[src/rtl/ifu_pkg.sv]
// Shared types and constants for the instruction fetch unit.
// Used by the fetch FSM and its performance counters.
package ifu_pkg;

  typedef enum logic [1:0] {
    S_AR   = 2'd0,
    S_R    = 2'd1,
    S_HAND = 2'd2,
    S_WAIT = 2'd3
  } ifu_state_t;

  localparam logic [1:0]  AXI_RESP_OKAY      = 2'b00;
  localparam logic [31:0] RESET_PC_DEFAULT   = 32'h3000_0000;
  localparam logic [31:0] FAULT_INST_DEFAULT = 32'h0000_0000;

endpackage

[src/rtl/ifu_fetch_unit_perf.sv]
// Free-running performance counters for the fetch unit.
// Counts completed handoffs and bus-wait cycles; both wrap silently at 2^32.
module ifu_perf_counters (
  input  logic        clock,
  input  logic        reset,
  input  logic        fetch_en_i,
  input  logic        wait_en_i,
  output logic [31:0] fetch_cnt_o,
  output logic [31:0] wait_cnt_o
);

  logic [31:0] fetch_cnt_q;
  logic [31:0] wait_cnt_q;

  always_ff @(posedge clock) begin
    if (reset) begin
      fetch_cnt_q <= 32'd0;
      wait_cnt_q  <= 32'd0;
    end else begin
      if (fetch_en_i) fetch_cnt_q <= fetch_cnt_q + 32'd1;
      if (wait_en_i)  wait_cnt_q  <= wait_cnt_q + 32'd1;
    end
  end

  assign fetch_cnt_o = fetch_cnt_q;
  assign wait_cnt_o  = wait_cnt_q;

endmodule

[src/rtl/ifu_fetch_unit.sv]
// Non-pipelined instruction fetch unit: reads one word per PC over AXI4-Lite,
// hands it to decode, then waits for the next PC before fetching again.
module ifu_fetch_unit
  import ifu_pkg::*;
#(
  parameter logic [31:0] RESET_PC   = RESET_PC_DEFAULT,
  parameter logic [31:0] FAULT_INST = FAULT_INST_DEFAULT
) (
  input  logic        clock,
  input  logic        reset,
  output logic [31:0] araddr,
  output logic        arvalid,
  input  logic        arready,
  input  logic [31:0] rdata,
  input  logic [1:0]  rresp,
  input  logic        rvalid,
  output logic        rready,
  output logic [31:0] inst,
  output logic [31:0] ifu_to_idu_pc,
  output logic        ifu_valid,
  input  logic        ifu_ready,
  output logic        fetch_fault,
  input  logic        npc_valid,
  input  logic [31:0] npc,
  output logic        npc_ready,
  output logic [31:0] perf_fetch_cnt,
  output logic [31:0] perf_wait_cnt
);

  ifu_state_t  state_q, state_d;
  logic [31:0] pc_q, pc_d;
  logic [31:0] inst_q, inst_d;
  logic        arvalid_q, arvalid_d;
  logic        rready_q, rready_d;
  logic        ifu_valid_q, ifu_valid_d;
  logic        npc_ready_q, npc_ready_d;
  logic        fault_q, fault_d;
  logic        fetch_en;
  logic        wait_en;

  always_ff @(posedge clock) begin
    if (reset) begin
      state_q     <= S_AR;
      pc_q        <= RESET_PC;
      inst_q      <= 32'd0;
      arvalid_q   <= 1'b0;
      rready_q    <= 1'b0;
      ifu_valid_q <= 1'b0;
      npc_ready_q <= 1'b0;
      fault_q     <= 1'b0;
    end else begin
      state_q     <= state_d;
      pc_q        <= pc_d;
      inst_q      <= inst_d;
      arvalid_q   <= arvalid_d;
      rready_q    <= rready_d;
      ifu_valid_q <= ifu_valid_d;
      npc_ready_q <= npc_ready_d;
      fault_q     <= fault_d;
    end
  end

  always_comb begin
    state_d     = state_q;
    pc_d        = pc_q;
    inst_d      = inst_q;
    arvalid_d   = arvalid_q;
    rready_d    = rready_q;
    ifu_valid_d = ifu_valid_q;
    npc_ready_d = npc_ready_q;
    fault_d     = fault_q;
    fetch_en    = 1'b0;
    wait_en     = (state_q == S_AR) || (state_q == S_R);

    case (state_q)
      S_AR: begin
        // After reset or recovery arvalid is low here; raise it first, then wait for the slave.
        if (!arvalid_q) begin
          arvalid_d = 1'b1;
        end else if (arready) begin
          arvalid_d = 1'b0;
          rready_d  = 1'b1;
          state_d   = S_R;
        end
      end
      S_R: begin
        if (rvalid && rready_q) begin
          inst_d      = (rresp == AXI_RESP_OKAY) ? rdata : FAULT_INST;
          fault_d     = (rresp != AXI_RESP_OKAY);
          rready_d    = 1'b0;
          ifu_valid_d = 1'b1;
          state_d     = S_HAND;
        end
      end
      S_HAND: begin
        if (ifu_valid_q && ifu_ready) begin
          ifu_valid_d = 1'b0;
          npc_ready_d = 1'b1;
          fetch_en    = 1'b1;
          state_d     = S_WAIT;
        end
      end
      S_WAIT: begin
        if (npc_valid && npc_ready_q) begin
          npc_ready_d = 1'b0;
          pc_d        = npc;
          if (npc[1:0] == 2'b00) begin
            arvalid_d = 1'b1;
            state_d   = S_AR;
          end else begin
            // Misaligned target: report a fault without touching the bus.
            inst_d      = FAULT_INST;
            fault_d     = 1'b1;
            ifu_valid_d = 1'b1;
            state_d     = S_HAND;
          end
        end
      end
      default: begin
        state_d     = S_AR;
        arvalid_d   = 1'b0;
        rready_d    = 1'b0;
        ifu_valid_d = 1'b0;
        npc_ready_d = 1'b0;
      end
    endcase
  end

  ifu_perf_counters u_perf (
    .clock       (clock),
    .reset       (reset),
    .fetch_en_i  (fetch_en),
    .wait_en_i   (wait_en),
    .fetch_cnt_o (perf_fetch_cnt),
    .wait_cnt_o  (perf_wait_cnt)
  );

  assign araddr        = pc_q;
  assign arvalid       = arvalid_q;
  assign rready        = rready_q;
  assign inst          = inst_q;
  assign ifu_to_idu_pc = pc_q;
  assign ifu_valid     = ifu_valid_q;
  assign npc_ready     = npc_ready_q;
  assign fetch_fault   = fault_q;

endmodule

[config.mk]
export PLATFORM = ihp-sg13g2
export DESIGN_NAME = ifu_fetch_unit
export DESIGN_NICKNAME = d
export VERILOG_FILES = /design/src/rtl/ifu_pkg.sv /design/src/rtl/ifu_fetch_unit_perf.sv /design/src/rtl/ifu_fetch_unit.sv
export SDC_FILE = /design/constraint.sdc
export NUM_CORES = 1
export LEC_CHECK = 0
export BUFFER_PORTS_ARGS = -buffer_cell sg13g2_buf_4
export CAP_MARGIN = 0
export CORE_UTILIZATION = 35
export CTS_CLUSTER_DIAMETER = 120
export CTS_CLUSTER_SIZE = 7
export DETAILED_ROUTE_END_ITERATION = 8
export HOLD_SLACK_MARGIN = 0.02
export PLACE_DENSITY = 0.65
export SLEW_MARGIN = 20
export SYNTH_ARGS = -nofsm -noshare
export SYNTH_HDL_FRONTEND = slang
export SYNTH_SLANG_ARGS = --single-unit
[constraint.sdc]
create_clock -name clock -period 4 [get_ports clock]
set_input_delay 0.8 -clock clock [delete_from_list [all_inputs] [get_ports clock]]
set_output_delay 0.8 -clock clock [all_outputs]
set_load 0.01 [all_outputs]
# ---- After elaboration in Yosys (flattened, before gate mapping)
# Cells that the tools add are included.
# W data, S select, Z words.
dict set report op_classes {
  n_addsub 2
  n_eq_ne 10
  mux 33
  reduce_logical 20
}
# cell count
set op_table {}
lappend op_table {{$mux W32} 4}
lappend op_table {{$add A32 B1 Y32 const B} 2}
lappend op_table {{$pmux W32 S2} 1}
lappend op_table {{$mux W1} 16}
lappend op_table {{$mux W2} 6}
lappend op_table {{$ne A2 B2 Y1 const B} 6}
lappend op_table {{$reduce_and A5 Y1} 2}
lappend op_table {{$reduce_bool A2 Y1} 5}
lappend op_table {{$pmux W1 S2} 4}
lappend op_table {{$pmux W2 S4} 1}
lappend op_table {{$reduce_and A4 Y1} 2}
lappend op_table {{$logic_not A2 Y1} 3}
lappend op_table {{$reduce_and A3 Y1} 2}
lappend op_table {{$eq A2 B2 Y1 const B} 2}
lappend op_table {{$logic_and A1 B1 Y1} 3}
lappend op_table {{$pmux W1 S3} 1}
lappend op_table {{$reduce_bool A3 Y1} 1}
lappend op_table {{$eq A2 B1 Y1 const B} 1}
lappend op_table {{$ne A2 B1 Y1 const B} 1}
lappend op_table {{$reduce_and A2 Y1} 1}
lappend op_table {{$logic_or A1 B1 Y1} 1}
dict set report word_totals {
  regBits 135
  input_bits 72
  output_inout_bits 165
  wordCells 75
}

# ---- Longest topological paths before layout
# Gate-level depths: netlist (run 1).
dict set report depth {
  word_depth 4
  mapped_depth 8
  depth_no_buf 5
}

# ---- By module
# A second synthesis (run 1) with hierarchy kept.
dict set report hier_totals {
  hier_cells 672
  area_unflattened_um2 11762.7
}
# module instances cells_per_inst area_per_inst_um2 seq_area_each_um2
set by_module_without_submodules {}
lappend by_module_without_submodules {ifu_fetch_unit 1 363 6105.4 3478.2}
lappend by_module_without_submodules {ifu_perf_counters 1 309 5657.3 3135.3}

# ---- Worst setup path before layout (run 1)
# Ideal clock, no wire load.
dict set report synth_timing {
  kind {input-to-reg}
  start {in ifu_ready}
  end {reg u_perf.fetch_cnt_q[25], in the netlist u_perf.fetch_cnt_o[25]}
  setup_ns 0.125
  arrival_time_ns 1.673
  required_ns 3.875
  path_slack_ns 2.202
  cell_stages 7
  path_buffers 2
  path_cell_list {nand3_1 buf_1 nor3_2 nand4_1 buf_4 or3_1 a21oi_2}
}
dict set report synth_via {
  elab_chain_cells 3
}
# item line_no
set synth_rtl {}
lappend synth_rtl {{start, declared} ifu_fetch_unit.sv:21} ;# input logic ifu_ready,
lappend synth_rtl {{$logic_and A1 B1 Y1} ifu_fetch_unit.sv:96} ;# if (ifu_valid_q && ifu_ready) begin
lappend synth_rtl {{$mux W1} ifu_fetch_unit.sv:96}
lappend synth_rtl {{$mux W1} ifu_fetch_unit.sv:75} ;# case (state_q)
lappend synth_rtl {{end signal, assigned} ifu_fetch_unit_perf.sv:20} ;# if (fetch_en_i) fetch_cnt_q <= fetch_cnt_q + 32'd1;
lappend synth_rtl {{end, declared} ifu_fetch_unit_perf.sv:12} ;# logic [31:0] fetch_cnt_q;
# No other way between the ends.
# A chain may end at the register's enable or synchronous reset.

# ---- Final worst setup path (run 1)
dict set report layout_timing {
  start {in rvalid}
  end {reg inst_q[9], in the netlist inst[9]}
}
dict set report layout_via {
  elab_chain_cells 3
}
# item line_no
set layout_rtl {}
lappend layout_rtl {{start, declared} ifu_fetch_unit.sv:16} ;# input logic rvalid,
lappend layout_rtl {{$logic_and A1 B1 Y1} ifu_fetch_unit.sv:87} ;# if (rvalid && rready_q) begin
lappend layout_rtl {{$ne A2 B1 Y1 (no source line)} -}
lappend layout_rtl {{$reduce_and A4 Y1 (no source line)} -}
lappend layout_rtl {{end signal, assigned} ifu_fetch_unit.sv:54} ;# inst_q <= inst_d;
lappend layout_rtl {{end, declared} ifu_fetch_unit.sv:32} ;# logic [31:0] inst_q, inst_d;
# No other way between the ends.

==> flow_summary.html, run 1 <==
<table>
<tr><th>Metric</th><th>Value</th></tr>
<tr><th colspan="2">Synthesis</th></tr>
<tr><td>Flip-flop cell with the highest count after synthesis</td><td>sg13g2_dfrbpq_1</td></tr>
<tr><td>Combinational family with the most area after synthesis</td><td>simple AND/OR/NAND/NOR gates</td></tr>
<tr><td>Post-Synthesis Cells</td><td>652</td></tr>
<tr><td>Top-area cell type share of the netlist area</td><td>56.9%</td></tr>
<tr><td>Synthesized-area fraction occupied by ao, oa, aoi and oai cells</td><td>8.72%</td></tr>
<tr><td>Part of the Yosys area used for sequential elements</td><td>56.9%</td></tr>
<tr><td>Post-synthesis share of cell area spent on and, or, nand and nor gates</td><td>21.7%</td></tr>
<tr><td>Count of state elements after synthesis</td><td>135</td></tr>
<tr><td>Mean area per synthesized cell</td><td>17.8 sq um</td></tr>
<tr><td>Cell type contributing the most total cell area after synthesis</td><td>sg13g2_dfrbpq_1</td></tr>
<tr><td>Cell types with the largest area share after synthesis</td><td>sg13g2_dfrbpq_1 (57%), sg13g2_nand2_1 (5.1%), sg13g2_xor2_1 (4.1%)</td></tr>
<tr><td>Yosys Warn Count</td><td>1</td></tr>
<tr><td>Post-synthesis xor/xnor area fraction</td><td>6.62%</td></tr>
<tr><td>Synth cell types</td><td>34</td></tr>
<tr><td>Multiplexer area fraction after synthesis</td><td>less than 1%</td></tr>
<tr><td>Post-synthesis cell area</td><td>11,600 sq um</td></tr>
<tr><th colspan="2">Place</th></tr>
<tr><td>Quantity of I/O buffers inserted on ports</td><td>236</td></tr>
<tr><td>Detailed placer's ending HPWL</td><td>21,700 um</td></tr>
<tr><td>Final weighted congestion of routability-driven global placement</td><td>0.556</td></tr>
<tr><td>Pre-CTS setup slack</td><td>~1800 ps</td></tr>
<tr><th colspan="2">Floorplan</th></tr>
<tr><td>I/O Pins</td><td>237</td></tr>
<tr><td>Core Region</td><td>~32,000 sq um</td></tr>
<tr><td>Starting Density</td><td>36.0%</td></tr>
<tr><td>Die Outline Area</td><td>between 40,000 and 50,000 sq um</td></tr>
<tr><td>Total number of placement rows</td><td>47</td></tr>
<tr><td>Die boundary height</td><td>217 um</td></tr>
<tr><td>Width of the chip</td><td>217 um</td></tr>
<tr><td>Total number of tap cells</td><td>0</td></tr>
<tr><th colspan="2">Setup path</th></tr>
<tr><td>Ordered list of cells on the worst path</td><td>buf_4 -&gt; nand3b_1 -&gt; a21oi_2 -&gt; nand2_1 -&gt; nor3_2 -&gt; buf_1 -&gt; buf_1 -&gt; a21o_1</td></tr>
<tr><td>Top cell by count, worst path</td><td>sg13g2_buf_1</td></tr>
<tr><td>Arrival time reported for the critical path endpoint</td><td>2050 ps</td></tr>
<tr><td>Startpoint kind of the worst setup timing path</td><td>primary input</td></tr>
<tr><td>Delay of the slowest critical-path stage</td><td>around 220 ps</td></tr>
<tr><td>Max FO, Critical Path</td><td>8</td></tr>
<tr><td>Worst setup EP type</td><td>flop</td></tr>
<tr><td>Worst endpoint required time</td><td>about 4300 ps</td></tr>
<tr><td>Slowest CP cell</td><td>sg13g2_nor3_2</td></tr>
<tr><td>Count of buffer and inverter cells on the critical path</td><td>3</td></tr>
<tr><td>Worst path top cell family by delay</td><td>buffers and inverters</td></tr>
<tr><td>Crit path kind</td><td>in -&gt; reg</td></tr>
<tr><th colspan="2">Hold path</th></tr>
<tr><td>Hold Crit Class</td><td>reg -&gt; reg</td></tr>
<tr><th colspan="2">Timing</th></tr>
<tr><td>Max-fanout violation count</td><td>1</td></tr>
<tr><td>RSZ-0062 raised after global routing</td><td>false</td></tr>
<tr><td>Min setup slack post-route</td><td>2200 ps</td></tr>
<tr><td>Number of max-slew violations in the final report</td><td>0</td></tr>
<tr><td>Measured slew at the worst slew-check pin</td><td>434 ps</td></tr>
<tr><td>Final Cycle Share</td><td>45.0%</td></tr>
<tr><td>Highest clock rate</td><td>0.556 GHz</td></tr>
<tr><td>Setup skew after layout</td><td>4.81 ps</td></tr>
<tr><td>Final setup TNS</td><td>0 ps</td></tr>
<tr><td>Max transition margin</td><td>82.7%</td></tr>
<tr><td>Min cycle time layout</td><td>approximately 1800 ps</td></tr>
<tr><td>Number of setup violations in the final report</td><td>0</td></tr>
<tr><td>Hold Vio Cnt, Final</td><td>0</td></tr>
<tr><th colspan="2">Clock tree</th></tr>
<tr><td>Root cell of the clock tree</td><td>sg13g2_buf_8</td></tr>
<tr><td>Count of hold buffers inserted by post-cts repair</td><td>0</td></tr>
<tr><td>Post-CTS repair timing setup buffer count</td><td>0</td></tr>
<tr><td>CTS Buffer Depth</td><td>3</td></tr>
<tr><td>Num CTS Buffers</td><td>a little under 50</td></tr>
<tr><td>H-tree depth</td><td>5</td></tr>
<tr><td>Latest clock arrival within the worst-skew pair</td><td>between 300 and 400 ps</td></tr>
<tr><td>CTS sink count</td><td>135</td></tr>
<tr><td>Post_cts resized</td><td>0</td></tr>
<tr><td>Worst-path clk slew</td><td>~30 ps</td></tr>
<tr><td>CTS tree</td><td>built</td></tr>
<tr><th colspan="2">GRT</th></tr>
<tr><td>Initial antenna violation count</td><td>0</td></tr>
<tr><td>Grt total ovfl</td><td>0</td></tr>
<tr><td>Maximum number of pins on one net before global-route repair</td><td>17</td></tr>
<tr><td>Total GRT Usage</td><td>7.68%</td></tr>
<tr><td>Number of global-route vias before repair</td><td>5,677</td></tr>
<tr><td>Global-route wire length before repair</td><td>41,200 um</td></tr>
<tr><th colspan="2">Cells and area</th></tr>
<tr><td>Ratio of cells with drive above 1 in the final layout</td><td>28.1%</td></tr>
<tr><td>Number of filler cells placed in the layout</td><td>1,819</td></tr>
<tr><td>N_diodes</td><td>0</td></tr>
<tr><td>Reg area</td><td>roughly 6600 sq um</td></tr>
<tr><td>Multi-input logic area</td><td>4320 sq um</td></tr>
<tr><td>Area growth syn-to-layout</td><td>48.5%</td></tr>
<tr><td>Final nets</td><td>1,120</td></tr>
<tr><th colspan="2">Power</th></tr>
<tr><td>Pwr dens</td><td>209 nW/um^2</td></tr>
<tr><td>Static Leakage</td><td>between 1000 and 1500 nW</td></tr>
<tr><td>Worst IR Drop VDD</td><td>~3.7 mV</td></tr>
<tr><th colspan="2">Routing</th></tr>
<tr><td>First drt pass iteration count</td><td>4</td></tr>
<tr><td>Mean number of vias per cell</td><td>5.14</td></tr>
<tr><td>Routed Antenna Nets</td><td>0</td></tr>
<tr><td>Via Count</td><td>around 5.4k</td></tr>
<tr><td>First-iteration detailed-routing DRC count</td><td>approximately 220</td></tr>
<tr><td>Final wirelength</td><td>26,900 um</td></tr>
<tr><td>Routed length per instance</td><td>between 20 and 30 um</td></tr>
<tr><td>DRC</td><td>0</td></tr>
<tr><th colspan="2">Job</th></tr>
<tr><td>Number of max-cap violations</td><td>0</td></tr>
<tr><th colspan="2">Run status</th></tr>
<tr><td>Outcome</td><td>complete, but fails checks</td></tr>
<tr><td>Failing checks</td><td>fanout limit</td></tr>
</table>
-- path summary, 6_finish.rpt --
check / startpoint / endpoint / slack, ps / cells past startpoint
worst max-delay path: rvalid / inst[9]$_SDFFE_PP0P_ / 2200 / 8
worst min-delay path: fetch_fault$_SDFFE_PP0P_ / fetch_fault$_SDFFE_PP0P_ / 300 / 2
worst max register to register: state_q[1]$_SDFFE_PP0P_ / inst[9]$_SDFFE_PP0P_ / 2290 / 8
worst min register to register: fetch_fault$_SDFFE_PP0P_ / fetch_fault$_SDFFE_PP0P_ / 300 / 2
-- cell type report --
class                   count  area share, %
repair buffers            279           21.6
clock inverters             7          0.221
flip-flops and latches    135           38.3
tie cells                 135           5.67
clock buffers              49           8.71
multi-input cells         435           25.0
inverters                  13          0.410
-- registers in the layout, indices dropped and copies added, names as in the netlist --
signal and cells:
ifu_valid 1, state_q 2, inst 32, araddr 32, npc_ready 1, fetch_fault 1, rready 1, arvalid 1
u_perf.wait_cnt_o 32, u_perf.fetch_cnt_o 32
-- cells in the final DEF (no fill, tap or decap), types with 25 or more instances in the layout --
cell type | synthesis | final
sg13g2_a21o_1 | 32 | 32
sg13g2_nand4_1 | 25 | 25
sg13g2_and2_1 | 39 | 39
sg13g2_buf_1 | 59 | 43
sg13g2_dfrbpq_1 | 135 | 135
sg13g2_tiehi | 1 | 135
sg13g2_a21oi_1 | 43 | 43
sg13g2_nor2_1 | 64 | 64
sg13g2_nand2_1 | 82 | 82
sg13g2_buf_8 | 4 | 33
sg13g2_xor2_1 | 33 | 33
sg13g2_buf_4 | 1 | 236
-- worst min-delay path, stage by stage (launching register included) --
cell,delay (ps)
sg13g2_dfrbpq_1,180
sg13g2_a21oi_1,50
sg13g2_nor3_1,40
-- metal layers --
metal,wire [um],up-vias,track usage (%)
Metal1,-,2934,-
Metal4,279,5,0
Metal5,15,-,0
Metal2,15200,2427,19.9
Metal3,11400,47,11.7
-- stage by stage --
step                utilization (%)  hold WS, ps  instances  cell area [sq um]  power [mW]
floorplan                         -          295        786              12600        1.89
global placement               48.7          304        997              15700        1.95
detailed placement             48.7          298        997              15700        1.95
CTS                            53.4          305       1053              17300        3.64
global route                   53.4          320       1053              17300        3.72
finish                         53.4          300       1053              17300        3.61
-- report_power, final --
| part | internal (mW) | switching (mW) |
|---|---|---|
| Sequential | 1.84 | 0.00434 |
| Clock | 1.19 | 0.488 |
| Combinational | 0.0472 | 0.0465 |
-- cell families after synthesis --
| family | count (synthesis) |
|---|---|
| other cells | 1 |
| simple gates | 285 |
| flops | 135 |
| buf+inv | 81 |
| xor+xnor | 53 |
| mux | 1 |
| compound gates | 96 |
-- cell usage after synthesis (all sizes together), types with 10 or more instances --
cell type / number
inv: 13
nand4: 25
o21ai: 16
nand2: 82
and2: 39
dfrbpq: 135
buf: 68
nand3: 21
or3: 10
xnor2: 20
xor2: 33
a21o: 32
nor3: 16
nor2: 64
a21oi: 47
Power figures use the tool's default switching activity.
==> run 2, diff against run 1 <==
Settings changed: PLACE_DENSITY 0.65 to 0.67.
Clock period 4 ns to 1.6 ns, I/O delays scaled along.
==> run 2 against run 1 <==
Compared with the run above: the run still ends with fanout limit unresolved; total power rose to 2.5 times the previous value; die area did not move; final area rose by 0.61%; non-clock buffer count rose by 11; count of clock-buffer cells in the layout did not move; highest routed layer is now Metal4.
==> flow_summary.html, run 2 (same netlist as run 1, synthesis figures left out) <==
<table>
<tr><th>Metric</th><th>Value</th></tr>
<tr><th colspan="2">Clock tree</th></tr>
<tr><td>H-tree depth</td><td>5 (unchanged)</td></tr>
<tr><td>Post_cts resized</td><td>0 (unchanged)</td></tr>
<tr><td>CTS tree</td><td>built</td></tr>
<tr><td>CTS Buffer Depth</td><td>3 (unchanged)</td></tr>
<tr><td>Latest clock arrival within the worst-skew pair</td><td>370 ps (about the same)</td></tr>
<tr><td>Worst-path clk slew</td><td>30 ps (about the same)</td></tr>
<tr><td>Num CTS Buffers</td><td>49 (unchanged)</td></tr>
<tr><td>Root cell of the clock tree</td><td>sg13g2_buf_8</td></tr>
<tr><td>CTS sink count</td><td>135 (unchanged)</td></tr>
<tr><th colspan="2">Routing</th></tr>
<tr><td>First drt pass iteration count</td><td>4 (unchanged)</td></tr>
<tr><td>Mean number of vias per cell</td><td>4.93 (-4.1%)</td></tr>
<tr><td>Final wirelength</td><td>26,200 um (-2.6%)</td></tr>
<tr><td>Routed length per instance</td><td>24.6 um (-3.6%)</td></tr>
<tr><td>DRC</td><td>0 (unchanged)</td></tr>
<tr><td>First-iteration detailed-routing DRC count</td><td>137 (-38%)</td></tr>
<tr><td>Routed Antenna Nets</td><td>0 (unchanged)</td></tr>
<tr><td>Via Count</td><td>5,243 (-3.1%)</td></tr>
<tr><th colspan="2">Timing</th></tr>
<tr><td>Measured slew at the worst slew-check pin</td><td>334 ps (-100 ps)</td></tr>
<tr><td>Number of setup violations in the final report</td><td>0 (unchanged)</td></tr>
<tr><td>Highest clock rate</td><td>0.691 GHz</td></tr>
<tr><td>Hold Vio Cnt, Final</td><td>0 (unchanged)</td></tr>
<tr><td>Number of max-slew violations in the final report</td><td>0 (unchanged)</td></tr>
<tr><td>Setup skew after layout</td><td>6.63 ps (+1.82 ps)</td></tr>
<tr><td>Final setup TNS</td><td>0 ps (unchanged)</td></tr>
<tr><td>Min cycle time layout</td><td>1450 ps</td></tr>
<tr><td>Max transition margin</td><td>86.7% (+4.0 points)</td></tr>
<tr><td>Final Cycle Share</td><td>about 90%</td></tr>
<tr><td>Worst hold slack across all endpoints</td><td>123 ps (-178 ps)</td></tr>
<tr><td>RSZ-0062 raised after global routing</td><td>false</td></tr>
<tr><td>Max-fanout violation count</td><td>1 (unchanged)</td></tr>
<tr><th colspan="2">GRT</th></tr>
<tr><td>Initial antenna violation count</td><td>0 (unchanged)</td></tr>
<tr><td>Grt total ovfl</td><td>0 (unchanged)</td></tr>
<tr><td>Global-route wire length before repair</td><td>40,600 um (-1.4%)</td></tr>
<tr><td>Number of global-route vias before repair</td><td>5,653 (-0.42%)</td></tr>
<tr><td>Total GRT Usage</td><td>7.46% (-0.22 points)</td></tr>
<tr><td>Maximum number of pins on one net before global-route repair</td><td>17 (unchanged)</td></tr>
<tr><th colspan="2">Job</th></tr>
<tr><td>Number of max-cap violations</td><td>0 (unchanged)</td></tr>
<tr><th colspan="2">Place</th></tr>
<tr><td>Final weighted congestion of routability-driven global placement</td><td>0.571 (+2.7%)</td></tr>
<tr><td>Quantity of I/O buffers inserted on ports</td><td>236 (unchanged)</td></tr>
<tr><td>Detailed placer's ending HPWL</td><td>21,100 um (-3.0%)</td></tr>
<tr><th colspan="2">Setup path</th></tr>
<tr><td>Arrival time reported for the critical path endpoint</td><td>1690 ps (-360 ps)</td></tr>
<tr><td>Max FO, Critical Path</td><td>8 (unchanged)</td></tr>
<tr><td>Startpoint kind of the worst setup timing path</td><td>flop</td></tr>
<tr><td>Worst endpoint required time</td><td>1840 ps (-2410 ps)</td></tr>
<tr><td>Crit path kind</td><td>reg -&gt; reg</td></tr>
<tr><td>Worst setup EP type</td><td>flop</td></tr>
<tr><th colspan="2">Cells and area</th></tr>
<tr><td>Ratio of cells with drive above 1 in the final layout</td><td>28.4% (+0.27 points)</td></tr>
<tr><td>Commonest non-fill, non-tap cells in the layout</td><td>sg13g2_buf_4 (236), sg13g2_dfrbpq_1 (135), sg13g2_tiehi (135), sg13g2_nand2_1 (82), sg13g2_nor2_1 (64)</td></tr>
<tr><td>Area growth syn-to-layout</td><td>49.4%</td></tr>
<tr><td>N_diodes</td><td>0 (unchanged)</td></tr>
<tr><td>Final nets</td><td>1,131 (+0.98%)</td></tr>
<tr><td>Most common library cell in the layout ignoring fill and taps</td><td>sg13g2_buf_4</td></tr>
<tr><th colspan="2">Floorplan</th></tr>
<tr><td>Total number of placement rows</td><td>47 (unchanged)</td></tr>
<tr><td>Width of the chip</td><td>217 um (unchanged)</td></tr>
<tr><td>I/O Pins</td><td>237 (unchanged)</td></tr>
<tr><td>Core Region</td><td>32,300 sq um (unchanged)</td></tr>
<tr><td>Die boundary height</td><td>217 um (unchanged)</td></tr>
<tr><td>Total number of tap cells</td><td>0 (unchanged)</td></tr>
<tr><td>Die Outline Area</td><td>47,200 sq um (unchanged)</td></tr>
<tr><td>Starting Density</td><td>36.0% (unchanged)</td></tr>
<tr><th colspan="2">Power</th></tr>
<tr><td>Worst IR Drop VDD</td><td>7.24 mV (+97%)</td></tr>
<tr><td>Static Leakage</td><td>1060 nW (-0.34%)</td></tr>
<tr><td>Pwr dens</td><td>520 nW/um^2 (+150%)</td></tr>
<tr><th colspan="2">Hold path</th></tr>
<tr><td>Hold Crit Class</td><td>in -&gt; reg</td></tr>
<tr><th colspan="2">Run status</th></tr>
<tr><td>Failing checks</td><td>fanout limit</td></tr>
<tr><td>Outcome</td><td>complete, but fails checks</td></tr>
</table>
[run 2: layer usage]
metal,wire [um],global-route usage (%)
Metal5,0,0
Metal2,15100,19.3
Metal3,10900,11.4
Metal4,180,0
[run 2: area by class of cell]
| cell class | count | area (sq um) |
|---|---|---|
| repair buffers | 290 | 3840 |
| fillers | 1806 | 14900 |
| clock inverters | 7 | 38.1 |
| clock buffers | 49 | 1500 |
| flip-flops and latches | 135 | 6610 |
| tie cells | 135 | 980 |
| multi-input cells | 435 | 4320 |
| inverters | 13 | 70.8 |
[run 2: timing repair]
item,CTS,global route
setup buffers,0,2
hold buffers,0,0
setup endpoints to repair,0,2
[run 2: critical path, cell delays in order, from the launching register on]
cell and delay (ps):
sg13g2_dfrbpq_1 240, sg13g2_buf_2 130, sg13g2_nand2b_2 150, sg13g2_nor4_1 170
sg13g2_buf_2 170, sg13g2_buf_1 130, sg13g2_nand4_1 140, sg13g2_xor2_1 130
sg13g2_nor2_1 60
[run 2: report_power, final]
group	switching [mW]	internal (mW)
registers	0.0130	4.59
logic	0.114	0.118
clock network	1.23	2.97
total	1.35	7.68
[run 2: worst paths after layout]
path	startpoint	end	slack (ps)	cells after the start
setup / recovery	state_q[1]$_SDFFE_PP0P_	u_perf.wait_cnt_o[30]$_SDFFE_PP0P_	150	8
hold / removal	npc[20]	araddr[20]$_SDFFE_PP0P_	120	3
setup reg to reg	state_q[1]$_SDFFE_PP0P_	u_perf.wait_cnt_o[30]$_SDFFE_PP0P_	150	8
hold reg to reg	fetch_fault$_SDFFE_PP0P_	fetch_fault$_SDFFE_PP0P_	310	2
[run 2: metrics by stage]
| step | utilization, % | worst slack [ps] | total power [mW] | instance area (sq um) | instances |
|---|---|---|---|---|---|
| after floorplan | - | 282 | 4.73 | 12600 | 786 |
| after global placement | 48.9 | 86.1 | 4.87 | 15800 | 1006 |
| after detailed placement | 48.9 | 156 | 4.87 | 15800 | 1006 |
| after CTS | 53.7 | 141 | 9.10 | 17400 | 1062 |
| after global routing | 53.8 | 26.6 | 9.30 | 17400 | 1064 |
| final | 53.8 | 152 | 9.03 | 17400 | 1064 |
